===== src/rtl/sipo_pkg.sv =====
// Shared definitions for the serial-in/parallel-out deserialiser slice.
package sipo_pkg;

  localparam int unsigned SIPO_DEFAULT_WIDTH = 8;

  // Bit-counter width for a given word length.
  function automatic int unsigned sipo_cnt_width(input int unsigned width);
    return (width < 2) ? 1 : $clog2(width);
  endfunction

endpackage


===== src/rtl/sipo_deser_if.sv =====
// Word handshake between the deserialiser (master) and its consumer (slave).
interface sipo_deser_if
  import sipo_pkg::*;
#(
  parameter int unsigned WIDTH = SIPO_DEFAULT_WIDTH
);

  logic [WIDTH-1:0] word;
  logic             word_valid;
  logic             word_ready;

  modport master (output word, output word_valid, input word_ready);
  modport slave  (input word, input word_valid, output word_ready);

endinterface


===== src/rtl/sipo_shift_core.sv =====
// Shift register and bit counter; flags the bit that completes a frame.
module sipo_shift_core
  import sipo_pkg::*;
#(
  parameter int unsigned WIDTH     = SIPO_DEFAULT_WIDTH,
  parameter bit          MSB_FIRST = 1'b0,
  localparam int unsigned CW       = sipo_cnt_width(WIDTH)
) (
  input  logic             clk,
  input  logic             rst_n,
  input  logic             clr,
  input  logic             si,
  input  logic             si_en,
  output logic [WIDTH-1:0] q,
  output logic [CW-1:0]    bit_cnt,
  output logic [WIDTH-1:0] q_nxt,
  output logic             frame_done
);

  localparam logic [CW-1:0] LAST = CW'(WIDTH - 1);

  // q_nxt is the value q takes on an accepted bit, so it is also the completed word.
  always_comb begin
    q_nxt = q;
    if (MSB_FIRST) q_nxt = {q[WIDTH-2:0], si};
    else           q_nxt = {si, q[WIDTH-1:1]};
  end

  assign frame_done = si_en && !clr && (bit_cnt == LAST);

  always_ff @(posedge clk or negedge rst_n) begin
    if (!rst_n) begin
      q       <= '0;
      bit_cnt <= '0;
    end else if (clr) begin
      q       <= '0;
      bit_cnt <= '0;
    end else if (si_en) begin
      q       <= q_nxt;
      bit_cnt <= (bit_cnt == LAST) ? '0 : bit_cnt + CW'(1);
    end
  end

endmodule


===== src/rtl/sipo_deser.sv =====
// Serial-in/parallel-out deserialiser with a one-word holding register and overrun flag.
module sipo_deser
  import sipo_pkg::*;
#(
  parameter int unsigned WIDTH     = SIPO_DEFAULT_WIDTH,
  parameter bit          MSB_FIRST = 1'b0,
  localparam int unsigned CW       = sipo_cnt_width(WIDTH)
) (
  input  logic             clk,
  input  logic             rst_n,
  input  logic             clr,
  input  logic             si,
  input  logic             si_en,
  output logic [WIDTH-1:0] q,
  output logic [CW-1:0]    bit_cnt,
  output logic             overrun,
  sipo_deser_if.master     bus
);

  logic [WIDTH-1:0] q_nxt;
  logic             frame_done;

  sipo_shift_core #(
    .WIDTH     (WIDTH),
    .MSB_FIRST (MSB_FIRST)
  ) u_core (
    .clk        (clk),
    .rst_n      (rst_n),
    .clr        (clr),
    .si         (si),
    .si_en      (si_en),
    .q          (q),
    .bit_cnt    (bit_cnt),
    .q_nxt      (q_nxt),
    .frame_done (frame_done)
  );

  // A completing frame may replace a word being consumed on the same edge;
  // otherwise an unconsumed word is kept and the new one is dropped.
  always_ff @(posedge clk or negedge rst_n) begin
    if (!rst_n) begin
      bus.word       <= '0;
      bus.word_valid <= 1'b0;
      overrun        <= 1'b0;
    end else if (clr) begin
      bus.word_valid <= 1'b0;
      overrun        <= 1'b0;
    end else if (frame_done) begin
      if (!bus.word_valid || bus.word_ready) begin
        bus.word       <= q_nxt;
        bus.word_valid <= 1'b1;
      end else begin
        overrun <= 1'b1;
      end
    end else if (bus.word_valid && bus.word_ready) begin
      bus.word_valid <= 1'b0;
    end
  end

endmodule


===== src/flat_wrapper.sv =====
// flat-port wrapper written by rule: the top's interface ports become plain ports
module sipo_deser_flat import sipo_pkg::*;
#(
  parameter int unsigned WIDTH     = SIPO_DEFAULT_WIDTH,
  parameter bit          MSB_FIRST = 1'b0,
  localparam int unsigned CW       = sipo_cnt_width(WIDTH)
)
  (clk, rst_n, clr, si, si_en, q, bit_cnt, overrun, bus_word, bus_word_valid, bus_word_ready);
  sipo_deser_if #(.WIDTH(WIDTH)) bus_i ();
  input  logic clk;
  input  logic rst_n;
  input  logic clr;
  input  logic si;
  input  logic si_en;
  output logic [WIDTH-1:0] q;
  output logic [CW-1:0] bit_cnt;
  output logic overrun;
  output wire logic [$bits(bus_i.word)-1:0] bus_word;
  output wire logic [$bits(bus_i.word_valid)-1:0] bus_word_valid;
  input wire logic [$bits(bus_i.word_ready)-1:0] bus_word_ready;
  assign bus_word = bus_i.word;
  assign bus_word_valid = bus_i.word_valid;
  assign bus_i.word_ready = bus_word_ready;
  sipo_deser #(.WIDTH(WIDTH), .MSB_FIRST(MSB_FIRST)) u_core (.clk(clk), .rst_n(rst_n), .clr(clr), .si(si), .si_en(si_en), .q(q), .bit_cnt(bit_cnt), .overrun(overrun), .bus(bus_i));
endmodule

===== config.mk =====
export PLATFORM = asap7
export DESIGN_NAME = sipo_deser_flat
export DESIGN_NICKNAME = d
export VERILOG_FILES = /design/src/rtl/sipo_pkg.sv /design/src/rtl/sipo_deser_if.sv /design/src/rtl/sipo_shift_core.sv /design/src/rtl/sipo_deser.sv /design/src/flat_wrapper.sv
export SDC_FILE = /design/constraint.sdc
export NUM_CORES = 1
export LEC_CHECK = 0
export BUFFER_PORTS_ARGS = -buffer_cell BUFx2_ASAP7_75t_R
export CAP_MARGIN = 30
export CORE_MARGIN = 1
export CORE_UTILIZATION = 60
export CORNER = TC
export CTS_BUF_LIST = BUFx4_ASAP7_75t_R BUFx8_ASAP7_75t_R
export CTS_CLUSTER_DIAMETER = 5
export DETAILED_ROUTE_END_ITERATION = 8
export MAX_ROUTING_LAYER = M5
export PLACE_DENSITY = 0.88
export REMOVE_ABC_BUFFERS = 1
export SETUP_SLACK_MARGIN = 5.0
export SLEW_MARGIN = 10
export SYNTH_ARGS = -nofsm -noshare
export SYNTH_HDL_FRONTEND = slang
export SYNTH_HIERARCHICAL = 1
export SYNTH_MINIMUM_KEEP_SIZE = 0
export SYNTH_SLANG_ARGS = --single-unit

===== constraint.sdc =====
# times in ps, capacitances in fF
create_clock -name clk -period 360 [get_ports clk]
set_input_delay 72 -clock clk [delete_from_list [all_inputs] [get_ports clk]]
set_output_delay 72 -clock clk [all_outputs]
set_load 5 [all_outputs]

==> impl_metrics.py <==
metrics = {
    "pwr": {
        "ir_drop_mv": 2.823,
        "p_sw_mw": 0.03540,
        "switching_share": 0.3323,
        "p_clk_frac": 0.372,
        "comb_power_share": 0.195,
        "p_per_area_nw_per_um2": 5817,
        "power_frac_seq": 0.433,
        "p_total_mw": 0.1065,
        "internal_power_mw": 0.07111,
        "p_leak_nw": 12.97,
    },
    "run": {
        "max_cap_viol_count": 0,
    },
    "global_route": {
        "grt_pass1_wl_um": 447,
        "track_usage": 0.09135,
        "grt_pass1_vias": 980,
        "overflow": 0,
        "grt_max_degree": 22,
    },
    "placement": {
        "dpl-instance-area_um2": 17.90,
        "portBuffers": 26,
        "numPlacedInstances": 177,
        "place.gp.congestion": 0.5518,
        "dp_slack_ps": 92.43,
        "hpwl_um": 209.4,
    },
    "synth": {
        "async_flop_share": 1.000,
        "synth_area_leaders": "DFFASRHQNx1, INVx1, OA211x2",
        "synth_cell_types": 23,
        "synth_comb_area_leader": "simple AND/OR/NAND/NOR gates",
        "synth.top_cell.area_share": 0.5245,
        "synth_area_um2": 15.18,
        "yosysWarningCount": 34,
        "synth-seq-cells": 21,
        "postSynthCellCount": 107,
        "yosysSeqAreaShare": 0.5245,
        "yosys.area_share.adder": 0,
        "yosys.area_share.simple": 0.1671,
        "syn_area_per_cell_um2": 0.1419,
        "synthFlopType": "DFFASRHQNx1",
        "synth_area_leader_cell": "DFFASRHQNx1",
        "synth_xor_area_frac": 0.01057,
        "synth_most_common_cell": "INVx1",
        "synth-compound-area-share": 0.1402,
        "synth_common_cells": "INVx1, DFFASRHQNx1, BUFx2, AND4x1, AO21x2",
    },
    "die": {
        "rows": 18,
        "die_h_um": 7.029,
        "die_x_um": 7.029,
        "io_pins": 27,
        "fp.dieArea_um2": 49.41,
        "coreArea_um2": 24.14,
        "start_util": 0.6286,
    },
    "route": {
        "num_vias": 1021,
        "drcViolationCount": 0,
        "avgRoutedWirePerCell_um": 1.459,
        "wl_um": 264,
        "wl_m4_um": 22,
        "routed_via_density": 5.641,
        "drtPass1Iterations": 3,
        "highest_layer": "M5",
        "final_antenna_net_count": 0,
        "wl_m3_um": 139,
        "wl_m2_um": 92,
        "first_iter_violations": 42,
    },
    "outcome": {
        "outcome": "finished, final reports clean",
    },
    "timing": {
        "maxSlewViolCount": 0,
        "fin_crit_ps": 254.0,
        "holdWs_ps": 29.50,
        "fmax_ghz": 3.937,
        "clock_skew_ps": 2.356,
        "tightest_slew_ps": 91.83,
        "rsz0062_at_grt": "false",
        "setup-violations-final": 0,
        "finalSetupTns_ps": 0,
        "finalWorstSetupSlack_ps": 106.0,
        "finalHoldViolCount": 0,
        "post-route-period-util": 0.7056,
        "maxSlewHeadroom": 0.7130,
    },
    "worst_setup_path": {
        "r2r-end": "u_core/bus.word[7]",
        "critPathLaunchType": "register",
        "cpPeakStageDelay_ps": 75,
        "cp-end-kind": "register",
        "r2r_start": "u_core/u_core/bit_cnt[0]",
        "worst-setup-path-type": "reg -> reg",
        "ff2ff_setup_slack_ps": 106,
        "ff2ff_path_depth": 5,
        "arrival_ps": 301,
        "crit_fanout": 11,
        "slowest_stage": "DFFASRHQNx1",
        "crit_required_ps": 407,
        "path_cells": "INVx2 -> AND4x1 -> INVx1 -> OR3x2 -> AO21x2",
    },
    "clock_network": {
        "cts_inserted_buffers": 3,
        "htree_levels": 1,
        "post-cts-setup-buffers": 0,
        "cts_sinks": 21,
        "cts_tree": "built",
        "clkTransAtPathRegs_ps": 22,
        "cts_root_buffer": "BUFx4",
        "hold_buffers": 0,
        "ctsResizeCount": 0,
        "clock_latency_ps": 51,
        "cts_buffer_depth": 2,
    },
    "min_path": {
        "hp-class": "in -> async",
    },
    "cells_and_area": {
        "post_layout_nonfiller_instances": 181,
        "syn_to_final_growth_pct": 20.65,
        "finalCoreUtilization": 0.7585,
        "drive_above_1_share": 0.4000,
        "fin_area_um2": 18.31,
        "diodes": 0,
        "nets": 152,
    },
}
## flip-flops by register name, indices dropped and copies added (netlist names)
name,cells
u_core/u_core/q,8
u_core/bus.word,8
u_core/overrun,1
u_core/bus.word_valid,1
u_core/u_core/bit_cnt,3
## power by group through the flow
stage               clock [mW]  sequential [mW]  combinational [mW]
global placement             0           0.0472              0.0204
CTS                     0.0400           0.0461              0.0207
floorplan                    0           0.0471              0.0133
global route            0.0424           0.0462              0.0218
finish                  0.0396           0.0461              0.0208
detailed placement           0           0.0473              0.0207
## worst max-delay path, delay by kind of cell (launching register included)
kind | cells | cell delay (ps)
simple gates | 2 | 107
flops | 1 | 75
buf+inv | 2 | 36
compound gates | 1 | 29
## layout by cell type, fill, tap and decap left out, drive strengths merged
master / count
AND2: 2
AND3: 1
AND4: 9
AND5: 1
AO21: 11
BUF: 31
DFFASRHQN: 21
INV: 25
NAND2: 8
NOR2: 2
OA21: 1
OA211: 8
OR2: 1
OR3: 2
TIEHI: 21
XNOR2: 1
## per-layer routing
layer  global-route usage  up-vias
M1                      -      388
M2                 0.1503      546
M3                 0.1439       69
M6                      -        0
M5                0.02412        0
M7                      -        -
M4                0.02443       18
## worst max path at each step
stage,start,endpoint,depth (start not counted)
floorplan,u_core/u_core/bit_cnt[0],u_core/bus.word[0],5
global placement,clr,u_core/bus.word[7],6
detailed placement,clr,u_core/bus.word[5],6
CTS,u_core/u_core/bit_cnt[0],u_core/bus.word[7],5
global route,u_core/u_core/bit_cnt[0],u_core/bus.word[6],5
finish,u_core/u_core/bit_cnt[0],u_core/bus.word[7],5
## logic make-up (layout without fill, tap and decap cells)
group                  count (synthesis)  after routing
AO/OA/AOI/OAI                         20             20
XOR/XNOR                               1              1
buffers and inverters                 37             56
flip-flops                            21             21
other                                  2             21
AND/OR/NAND/NOR                       26             26
## final cells by class
cell class | count | area (um2)
Clock buffer | 4 | 0.4082
Multi-Input combinational cell | 47 | 4.826
Sequential cell | 21 | 7.961
Tap cell | 36 | 1.050
Tie cell | 21 | 0.9185
Timing Repair Buffer | 27 | 1.983
Inverter | 25 | 1.166
Fill cell | 132 | 5.832
Power figures use the tool's default switching activity.
